==> config.mk <==
export PLATFORM = asap7
export DESIGN_NAME = fifo_flex
export DESIGN_NICKNAME = d
export VERILOG_FILES = /design/src/rtl/fifo_pkg.sv /design/src/rtl/fifo_ptr.sv /design/src/rtl/fifo_flex.sv
export SDC_FILE = /design/constraint.sdc
export NUM_CORES = 1
export LEC_CHECK = 0
export BUFFER_PORTS_ARGS = -buffer_cell BUFx2_ASAP7_75t_R
export CORE_ASPECT_RATIO = 0.7
export CORE_UTILIZATION = 39
export CORNER = BC
export DETAILED_ROUTE_END_ITERATION = 10
export PLACE_DENSITY = 0.65
export SETUP_SLACK_MARGIN = 50.0
export SYNTH_ARGS = -nofsm -noshare
export SYNTH_HDL_FRONTEND = slang
export SYNTH_HIERARCHICAL = 1
export SYNTH_MINIMUM_KEEP_SIZE = 0
export SYNTH_SLANG_ARGS = --single-unit
==> constraint.sdc <==
# times in ps, capacitances in fF
create_clock -name clk -period 220 [get_ports clk]
set_input_delay 33 -clock clk [delete_from_list [all_inputs] [get_ports clk]]
set_output_delay 33 -clock clk [all_outputs]
set_load 10 [all_outputs]
==> src/rtl/fifo_pkg.sv <==
// Shared types for the FIFO family: read-mode selector and width helpers.
// Latency: n/a (types only).
// Backpressure: n/a (types only).
package fifo_pkg;

    typedef enum logic {
        FIFO_STD  = 1'b0,
        FIFO_FWFT = 1'b1
    } fifo_mode_e;

    // Pointer width for a 0..depth-1 index; a depth of 1 still needs one bit.
    function automatic int ptr_width(input int depth);
        return (depth > 1) ? $clog2(depth) : 1;
    endfunction

endpackage

==> src/rtl/fifo_ptr.sv <==
// Wrapping index 0..DEPTH-1 that advances on en, for non power-of-two depths.
// Latency: new value visible the cycle after en.
// Backpressure: none; the caller gates en.
module fifo_ptr
    import fifo_pkg::*;
#(
    parameter int DEPTH = 8,
    localparam int PTR_W = ptr_width(DEPTH)
) (
    input  logic             clk,
    input  logic             reset,
    input  logic             en,
    output logic [PTR_W-1:0] ptr
);

    always_ff @(posedge clk or posedge reset) begin
        if (reset) begin
            ptr <= '0;
        end else if (en) begin
            // Explicit wrap: DEPTH need not be a power of two.
            ptr <= (ptr == PTR_W'(DEPTH - 1)) ? '0 : ptr + 1'b1;
        end
    end

endmodule

==> src/rtl/fifo_flex.sv <==
// Single-clock FIFO, any depth, STD or FWFT read, threshold and sticky error flags.
// Latency: FWFT head visible 1 cycle after push; STD data 1 cycle after pop.
// Backpressure: push dropped when full (overflow), pop ignored when empty (underflow).
module fifo_flex
    import fifo_pkg::*;
#(
    parameter int         DATA_WIDTH    = 32,
    parameter int         DEPTH         = 8,
    parameter fifo_mode_e MODE          = FIFO_STD,
    parameter int         AFULL_THRESH  = DEPTH - 1,
    parameter int         AEMPTY_THRESH = 1,
    localparam int        CNT_W         = $clog2(DEPTH + 1)
) (
    input  logic                  clk,
    input  logic                  reset,
    input  logic                  push_i,
    input  logic [DATA_WIDTH-1:0] wr_data_i,
    input  logic                  pop_i,
    input  logic                  clr_err_i,
    output logic [DATA_WIDTH-1:0] rd_data_o,
    output logic                  rd_valid_o,
    output logic                  full_o,
    output logic                  empty_o,
    output logic                  almost_full_o,
    output logic                  almost_empty_o,
    output logic [CNT_W-1:0]      occupancy_o,
    output logic                  overflow_o,
    output logic                  underflow_o
);

    localparam int PTR_W = ptr_width(DEPTH);

    if (DEPTH < 2) begin : g_bad_depth
        $error("fifo_flex: DEPTH must be >= 2");
    end
    if (AFULL_THRESH < 1 || AFULL_THRESH > DEPTH) begin : g_bad_afull
        $error("fifo_flex: AFULL_THRESH must be in 1..DEPTH");
    end
    if (AEMPTY_THRESH < 0 || AEMPTY_THRESH > DEPTH - 1) begin : g_bad_aempty
        $error("fifo_flex: AEMPTY_THRESH must be in 0..DEPTH-1");
    end

    logic [DATA_WIDTH-1:0] mem [DEPTH];
    logic [PTR_W-1:0]      wr_ptr;
    logic [PTR_W-1:0]      rd_ptr;
    logic [CNT_W-1:0]      count;
    logic                  do_push;
    logic                  do_pop;

    assign full_o         = (count == CNT_W'(DEPTH));
    assign empty_o        = (count == '0);
    assign almost_full_o  = (count >= CNT_W'(AFULL_THRESH));
    assign almost_empty_o = (count <= CNT_W'(AEMPTY_THRESH));
    assign occupancy_o    = count;

    assign do_push = push_i && !full_o;
    assign do_pop  = pop_i && !empty_o;

    fifo_ptr #(.DEPTH(DEPTH)) u_wr_ptr (
        .clk   (clk),
        .reset (reset),
        .en    (do_push),
        .ptr   (wr_ptr)
    );

    fifo_ptr #(.DEPTH(DEPTH)) u_rd_ptr (
        .clk   (clk),
        .reset (reset),
        .en    (do_pop),
        .ptr   (rd_ptr)
    );

    // Storage is deliberately unreset; empty gating keeps stale words hidden.
    always_ff @(posedge clk) begin
        if (do_push) begin
            mem[wr_ptr] <= wr_data_i;
        end
    end

    always_ff @(posedge clk or posedge reset) begin
        if (reset) begin
            count <= '0;
        end else begin
            unique case ({do_push, do_pop})
                2'b10:   count <= count + 1'b1;
                2'b01:   count <= count - 1'b1;
                default: count <= count;
            endcase
        end
    end

    // A new error event outranks a clear in the same cycle.
    always_ff @(posedge clk or posedge reset) begin
        if (reset) begin
            overflow_o  <= 1'b0;
            underflow_o <= 1'b0;
        end else begin
            if (push_i && full_o)     overflow_o <= 1'b1;
            else if (clr_err_i)       overflow_o <= 1'b0;
            if (pop_i && empty_o)     underflow_o <= 1'b1;
            else if (clr_err_i)       underflow_o <= 1'b0;
        end
    end

    if (MODE == FIFO_FWFT) begin : g_fwft
        assign rd_data_o  = empty_o ? '0 : mem[rd_ptr];
        assign rd_valid_o = !empty_o;
    end else begin : g_std
        logic [DATA_WIDTH-1:0] rd_data_q;
        logic                  rd_valid_q;

        always_ff @(posedge clk or posedge reset) begin
            if (reset) begin
                rd_data_q  <= '0;
                rd_valid_q <= 1'b0;
            end else begin
                rd_valid_q <= do_pop;
                if (do_pop) begin
                    rd_data_q <= mem[rd_ptr];
                end
            end
        end

        assign rd_data_o  = rd_data_q;
        assign rd_valid_o = rd_valid_q;
    end

endmodule
== After elaboration in Yosys (flattened, before gate mapping) ==
Memory sizes are Yosys's and may differ from the RTL's. A register that Yosys moved wholly into a read port is not among the register bits.
Cells that the tools add are included.

* Memories kept: 1
* Memory bits (read-only): 0
* Latch bits: 0
* Word-level logic and storage cells: 36
* Register bits: 13
* Output and inout bits: 43
* Memory bits (writable): 256

* Div/mod/pow operators: 0
* Equal/unequal tests: 5
* Shift-type cells: 0
* Bitwise gates (word level): 0
* Reductions and logical operators: 10
* Multipliers: 0
* $add $sub $neg: 4
* $lt $le $gt $ge: 2
* Multiplexer cells: 8

{| class="wikitable"
|+ Memory list
! memory !! depth !! bits a word !! rd ports !! clocked after Yosys merged registers in !! wr ports !! RTL line !! text
|-
| mem || 8 || 32 || 1 || 1 || 1 || fifo_flex.sv:43 || <nowiki>logic [DATA_WIDTH-1:0] mem [DEPTH];</nowiki>
|}

{| class="wikitable"
|+ Operators by type and width
! cell !! count
|-
| $pmux 4 s2 || 1
|-
| $add 3x1->3 const B || 2
|-
| $eq 3x3->1 const B || 2
|-
| $mux 3 || 2
|-
| $reduce_bool 2->1 || 3
|-
| $mux 1 || 5
|-
| $add 4x1->4 const B || 1
|-
| $eq 4x4->1 const B || 1
|-
| $ge 4x3->1 const B || 1
|-
| $le 4x1->1 const B || 1
|-
| $logic_and 1x1->1 || 4
|-
| $logic_not 4->1 || 1
|-
| $sub 4x1->4 const B || 1
|-
| $eq 2x1->1 const B || 1
|-
| $eq 2x2->1 const B || 1
|-
| $logic_not 1->1 || 2
|}

== Longest topological paths before layout ==
Gate-level depths: netlist of the first run.

* Depth in word-level cells: 5
* Gate-level depth with buffers: 9
* Depth with buffers taken out: 6

== Modules after synthesis ==
Netlist of the first run, hierarchy kept.

{| class="wikitable"
|+ Modules (own cells, without submodules)
! module !! times used !! seq. area each (um^2) !! cells an instance !! area an instance (um^2)
|-
| fifo_flex || 1 || 89.434 || 1515 || 203.231
|-
| fifo_ptr || 2 || 1.137 || 14 || 2.027
|}

== Worst setup path after synthesis of the first run ==
OpenSTA, ideal clock, no wires.

* Path type: reg2reg
* Start: register count[2], in the netlist occupancy_o[2]
* End: register u_rd_ptr.ptr[2]
* Setup slack: -6.6 ps
* Setup time: 15.3 ps
* Arrival: 211.3 ps
* Period minus slack after synthesis: 226.6 ps
* Cell stages (with the launch flop): 10
* Path through: DFFASRHQNx1 BUFx6f AND4x2 OR2x2 BUFx12f BUFx6f INVx1 INVx2 OR3x1 XNOR2x1

* Word-level cells in the longest chain between the ends: 3

{| class="wikitable"
|+ Ends and longest elaborated chain
! item !! RTL line !! text
|-
| from (decl) || fifo_flex.sv:46 || <nowiki>logic [CNT_W-1:0] count;</nowiki>
|-
| from (signal assigned) || fifo_flex.sv:85 || <nowiki>2'b10: count <= count + 1'b1;</nowiki>
|-
| from (signal assigned) || fifo_flex.sv:86 || <nowiki>2'b01: count <= count - 1'b1;</nowiki>
|-
| from (signal assigned) || fifo_flex.sv:87 || <nowiki>default: count <= count;</nowiki>
|-
| $logic_not 4->1 || fifo_flex.sv:51 || <nowiki>assign empty_o = (count == '0);</nowiki>
|-
| net empty_o || fifo_flex.sv:23 || <nowiki>output logic empty_o,</nowiki>
|-
| $logic_not 1->1 || fifo_flex.sv:57 || <nowiki>assign do_pop = pop_i && !empty_o;</nowiki>
|-
| $logic_and 1x1->1 || fifo_flex.sv:57 ||
|-
| net do_pop || fifo_flex.sv:48 || <nowiki>logic do_pop;</nowiki>
|-
| to (signal assigned) || fifo_ptr.sv:21 || <nowiki>ptr <= (ptr == PTR_W'(DEPTH - 1)) ? '0 : ptr + 1'b1;</nowiki>
|-
| to (decl) || fifo_ptr.sv:13 || <nowiki>output logic [PTR_W-1:0] ptr</nowiki>
|}

The timed path passes the listed nets, and every way through them passes these cells.
A chain may end at the register's enable or synchronous reset.

== Worst setup path in the final report of the first run ==
* Start: register count[0], in the netlist occupancy_o[0]
* End: output almost_full_o

* Word-level cells in the longest chain between the ends: 1

{| class="wikitable"
|+ Ends and longest elaborated chain
! item !! RTL line !! text
|-
| $ge 4x3->1 || fifo_flex.sv:52 || <nowiki>assign almost_full_o = (count >= CNT_W'(AFULL_THRESH));</nowiki>
|-
| to (decl) || fifo_flex.sv:24 || <nowiki>output logic almost_full_o,</nowiki>
|}

Every way passes these cells.

==> metrics.yaml, run 1 <==
initial_core_util_pct: 39.3
power_frac_comb_pct: 55.1
critPathKind: "flop to output port"
power_leakage_uw: 0.172
worstRegToRegCells: 9
ios: 80
rows: 71
hold_violations: 0
cp.required_ps: 187
wire_per_inst_um: 2.72
finalCritPeriodShare_pct: 102
grt-ovfl-total: 0
gp_congestion: 0.553
viasPerCell: 7.65
dp_hpwl_um: 2960
area.growth.synth_to_final_pct: 29.1
yosys.area.top_type_share_pct: 36.0
wirelength_um: 5590
clk_latency_ps: 66
p_sw_uw: 5450
synth_cells: 1543
numPortBuffers: 79
drive_gt1_share_pct: 37.2
clock_sinks: 301
layout_min_cycle_time_ps: 224
h-tree-depth: 1
synthTopCellsByArea: "DFFHQNx1, NAND2x1, AO21x1"
avgSynthCellArea_um2: 0.134
r2r-end: "mem[5][30]"
finish.net_count: 1906
syn_area_um2: 207
finish.instance_area_um2: 268
final_util_pct: 50.8
p_int_uw: 8650
synthTopCellsByCount: "DFFHQNx1, NAND2x1, AO21x1"
ys_types: 37
tightest_slew_ps: 99.7
worstHoldEndpoint: "mem[3][3]"
cap_violations: 0
drc: 0
rsz0062_at_grt: "true"
crit_path_end_kind: "output port"
r2r_start: "occupancy_o[2]"
finalMaxSlewViolations: 0
clkPwrFrac_pct: 10.7
cts_buffers: 16
fin_worst_skew_ps: 6.21
finalSetupViolCount: 2
hold_class: "input pin to flop"
swShare_pct: 38.6
diodes: 0
fin_hold_ws_ps: 0.889
path_max_fanout: 2
status: "complete, but fails checks"
synth_top_cell_by_area: "DFFHQNx1"
violations: "setup timing"
firstDrtPassIters: 4
final-seq-area_um2: 91.7
cts-root-buf: "BUFx8"
grtUsageTotal_pct: 10.3
grt_max_degree: 40
setup_slack_ps: -3.70
p_total_uw: 14100
cts.clk_slew.worst_paths_ps: 15
first_global_vias: 13800
slew_headroom_pct: 68.8
cts.path.max_buffers: 3
fill_cells: 2462
die_w_um: 29.6
ys_seq_area_share_pct: 44.2
synth_seq_cells: 301
yosys_warnings: 34
die_y_um: 21.3
synthArstFlopShare_pct: 15.0
r2r_slack_ps: 3
p_seq_share_pct: 34.2
synthFlopType: "DFFHQNx1"
dpl_cell_area_um2: 220
yosysMostFrequentCell: "DFFHQNx1"
drt_iter0_markers: 327
grt_pass1_wl_um: 8110
die_area_um2: 629
coreArea_um2: 527
crit_arrival_ps: 191
multi_input_area_um2: 104
min_path_cells: 3
p_per_area_nw_per_um2: 52700
vias: 15700
fmax_ghz: 4.47
irDropWorstVdd_v: 0.0179
cp-start-kind: "flop"
worstHoldStart: "wr_data_i[3]"
cts_tree: "done"
final_antenna_net_count: 0
## stage by stage
stage / setup TNS, ps / worst slack, ps / std cells
after floorplan: 0 / 3.76 / 1585
after global placement: 0 / 14.3 / 1786
after detailed placement: 0 / 12.7 / 1786
after CTS: -21.3 / -12.1 / 2010
after global routing: -29.2 / -11.3 / 2056
final: -6.66 / -3.70 / 2056
## critical path: stages, from the launching register on
cell	delay [ps]
DFFASRHQNx1	44
BUFx3	17
BUFx6f	12
OR3x1	21
NAND2x1	12
BUFx6f	18
## kinds of logic (layout without fill, tap and decap cells)
family	after synthesis	after routing	synth area share (%)
and+or+nand+nor	456	465	19.5
DFF	301	301	44.2
other	3	45	0.0633
AOI/OAI and AO/OA	496	496	26.4
buffers and inverters	282	566	9.38
xor gates and xnor gates	5	5	0.401
## worst max-delay path by stage
stage | startpoint | end | cells after the start
3_3_place_gp | occupancy_o[2] | mem[6][26] | 6
2_1_floorplan | occupancy_o[2] | u_rd_ptr/ptr[2] | 9
5_1_grt | occupancy_o[0] | almost_full_o | 5
4_1_cts | occupancy_o[1] | almost_full_o | 4
6_report | occupancy_o[0] | almost_full_o | 5
3_5_place_dp | occupancy_o[2] | mem[3][26] | 6
## sequential cells by signal, summed over array words and instances (netlist names)
signal,flops
mem,256
underflow_o,1
occupancy_o,4
overflow_o,1
rd_data_o,32
rd_valid_o,1
u_wr_ptr/ptr,3
u_rd_ptr/ptr,3
## cells in the final DEF, fill, tap and decap left out, types with 4 or more instances in the layout
| master | instances |
|---|---|
| OA31x2 | 32 |
| AO21x1 | 218 |
| NOR2x1 | 36 |
| AO32x1 | 33 |
| INVx1 | 140 |
| BUFx6f | 129 |
| INVx2 | 8 |
| BUFx4f | 10 |
| AND2x6 | 6 |
| TIEHIx1 | 45 |
| NAND2x1 | 192 |
| OA211x2 | 4 |
| INVx3 | 5 |
| NOR2x2 | 67 |
| OR3x1 | 5 |
| DFFASRHQNx1 | 45 |
| BUFx3 | 75 |
| AO33x2 | 32 |
| AO21x2 | 75 |
| BUFx12f | 52 |
| DFFHQNx1 | 256 |
| AOI21x1 | 96 |
| NAND2x2 | 37 |
| AND2x2 | 7 |
| BUFx2 | 113 |
| AND2x4 | 6 |
| BUFx16f | 19 |
| AND3x1 | 102 |
## layer usage
layer / vias to the layer above / routed length [um] / track usage, % / part of all wire [%]
M1: 5779 / - / - / -
M2: 8744 / 2190 / 26.1 / 39
M3: 1088 / 2580 / 20.0 / 46
M4: 117 / 708 / 2.78 / 13
M5: 0 / 103 / 1.06 / 1.8
M6: 0 / 0 / 0 / 0
M7: - / 0 / 0 / 0
## cell type report
class | instances | share of cell area, %
Multi-Input combinational cell | 966 | 38.7
Sequential cell | 301 | 34.3
Timing Repair Buffer | 385 | 19.1
Inverter | 154 | 2.69
Clock buffer | 22 | 2.15
Tap cell | 178 | 1.94
Tie cell | 45 | 0.736
Clock inverter | 5 | 0.343
## power by group through the flow
| stage | logic, uW | registers [uW] | clock network, uW |
|---|---|---|---|
| after detailed placement | 5890 | 4910 | 0 |
| final | 7770 | 4820 | 1510 |
| after global routing | 8010 | 4880 | 1560 |
| after CTS | 7350 | 4820 | 1510 |
| after global placement | 5860 | 4900 | 0 |
| after floorplan | 5340 | 4820 | 0 |
## timing repair
action / in CTS / in global routing
gates resized for setup: 400 / 67
hold buffers: 63 / 10
endpoints found under the hold margin: 287 / 15
setup endpoints to repair: 336 / 337
pin swaps: 121 / 67
gates cloned: 52 / 7
setup buffers: 82 / 29
Note: power is estimated with default switching activity, not from simulation.
==> run 2: changes to the inputs <==
--- a/config.mk
+++ b/config.mk
@@ -7,6 +7,7 @@
 export LEC_CHECK = 0
 export BUFFER_PORTS_ARGS = -buffer_cell BUFx2_ASAP7_75t_R
 export CORE_ASPECT_RATIO = 0.7
+export CORE_MARGIN = 2.5
 export CORE_UTILIZATION = 39
 export CORNER = BC
 export DETAILED_ROUTE_END_ITERATION = 10
==> metrics.yaml, run 2 (synthesis results as in run 1) <==
die_y_um: 24.3  # +14%
clock_sinks: 301  # unchanged
vias: 16100  # +2.6%
fin_hold_ws_ps: -1.36  # -2.25 ps
crit_path_end_kind: "output port"
finalSetupViolCount: 4  # +2
finalCritPeriodShare_pct: 104  # +2.7 points
final_antenna_net_count: 0  # unchanged
finish.net_count: 1924  # +0.94%
critPathKind: "flop to output port"
area.growth.synth_to_final_pct: 29.8
layout_min_cycle_time_ps: 230  # +5.90 ps
crit_arrival_ps: 197  # +6 ps
wire_per_inst_um: 2.83  # +4.2%
p_total_uw: 14200  # +0.70%
crit_chain: "BUFx3 -> OR3x1 -> NAND2x1 -> BUFx6f"
tightest_slew_ps: 118  # +18.8 ps
wl_m4_um: 771  # +8.9%
slew_headroom_pct: 63.0  # -5.9 points
hold_class: "input pin to flop"
final_common_cell: "DFFHQNx1"
drive_gt1_share_pct: 36.9  # -0.32 points
cts_buffers: 16  # unchanged
die_area_um2: 791  # +26%
top_layer: "M5"
cts.path.max_buffers: 3  # unchanged
grt_pass1_wl_um: 8440  # +4.1%
cp-start-kind: "flop"
clk_latency_ps: 69  # +3 ps
dp_hpwl_um: 3240  # +9.5%
cts.clk_slew.worst_paths_ps: 24  # +9 ps
final_cell_mix: "DFFHQNx1, AO21x1, NAND2x1, INVx1, BUFx6f"
cts-root-buf: "BUFx8"
critPathTopFamily: "flip-flops"
drt_iter0_markers: 402  # +23%
violations: "hold timing, setup timing"
p_per_area_nw_per_um2: 52800  # +0.12%
cap_violations: 0  # unchanged
r2r_start: "occupancy_o[0]"
rows: 70  # -1.4%
viasPerCell: 7.78  # +1.8%
dr_wl_m3_um: 2670  # +3.5%
initial_core_util_pct: 39.9  # +0.56 points
post-place-cells: 1792  # +0.34%
cp.required_ps: 187  # about the same
wirelength_um: 5870  # +5.0%
numPortBuffers: 79  # unchanged
fin_worst_skew_ps: 9.68  # +3.47 ps
fmax_ghz: 4.36  # -2.6%
setup_slack_ps: -9.60  # -5.90 ps
coreArea_um2: 519  # -1.4%
path_max_fanout: 3  # +1
gp_congestion: 0.547  # -1.1%
max_stage_delay_ps: 55  # +11 ps
die_w_um: 32.6  # +10%
grt_max_degree: 38  # -5.0%
ios: 80  # unchanged
grt-ovfl-total: 0  # unchanged
diodes: 0  # unchanged
irDropWorstVdd_v: 0.0215  # +20%
finalMaxSlewViolations: 0  # unchanged
power_leakage_uw: 0.173  # +0.75%
largest-register: "mem"
grtUsageTotal_pct: 8.42  # -1.8 points
hold_violations: 2  # +2
drc: 0  # unchanged
startpoint: "occupancy_o[1]"
h-tree-depth: 1  # unchanged
cts_tree: "done"
largest_register_ffs: 256  # unchanged
rsz0062_at_grt: "true"
crit_buf_inv: 2  # -1
firstDrtPassIters: 4  # unchanged
first_global_vias: 13900  # +0.35%
worstHoldStart: "wr_data_i[21]"
final_cells: 2073  # +0.83%
status: "complete, but fails checks"
wl_m2_um: 2300  # +5.1%
crit_path_top_delay_cell: "DFFASRHQNx1"
## run 2: cell types whose count changed in the layout (fill, tap and decap cells not counted), moves of 4 or more
cell	delta
BUFx12f	+7
NAND2x2	-14
BUFx2	+8
NAND2x1	+14
BUFx6f	-6
BUFx3	+11
INVx2	-4
## run 2: per-layer routing
metal,track usage [%],vias to the layer above
M2,21.4,8974
M4,2.14,96
M7,0,-
M3,16.1,1252
M1,-,5814
M5,1.13,0
M6,0,0
## run 2: path summary, 6_finish.rpt
| check | depth (start not counted) | end | slack, ps |
|---|---|---|---|
| min in group asynchronous | 6 | u_wr_ptr/ptr[0] | 12 |
| max in group asynchronous | 6 | rd_data_o[16] | 123 |
| max reg2reg | 9 | mem[2][9] | 3 |
| min | 3 | mem[5][21] | -1 |
| min reg2reg | 2 | mem[1][9] | 44 |
| max | 4 | almost_full_o | -10 |
## run 2: cell type report
class | instances | area (um^2)
clock buffers | 23 | 6.71
clock inverters | 5 | 0.700
fillers | 2380 | 250
inverters | 154 | 7.22
multi-input cells | 966 | 103
flip-flops and latches | 301 | 91.7
well taps | 176 | 5.13
tie cells | 45 | 1.97
repair buffers | 403 | 52.7
## run 2: what timing repair did
action,4_1_cts,5_1_grt
pin swaps,128,54
setup buffers,82,37
setup endpoints to repair,337,338
resized for setup,345,80
endpoints found under the hold margin,273,1
hold buffers,84,1
gates cloned,41,8
## run 2: worst min-delay path, stage by stage
cell and delay [ps]:
BUFx2 10, BUFx2 18, AO21x2 19
## run 2: power by group
group          total, uW  leakage [uW]  switching [uW]  internal [uW]
clock               1660       0.00710             773            884
combinational       7710         0.121            3770           3940
sequential          4830        0.0453             890           3940
total              14200         0.173            5430           8770
## run 2: through the flow
step / setup TNS, ps / hold slack (ps) / setup slack (ps) / cell area (um^2) / util (%)
floorplan: 0 / 23.7 / 3.76 / 216 / -
global placement: 0 / 42.0 / 15.2 / 221 / 42.5
detailed placement: 0 / 42.9 / 12.3 / 221 / 42.5
CTS: -29.6 / 0.106 / -11.8 / 261 / 50.3
global route: -55.5 / 0.104 / -15.7 / 269 / 51.8
finish: -26.0 / -1.36 / -9.60 / 269 / 51.8
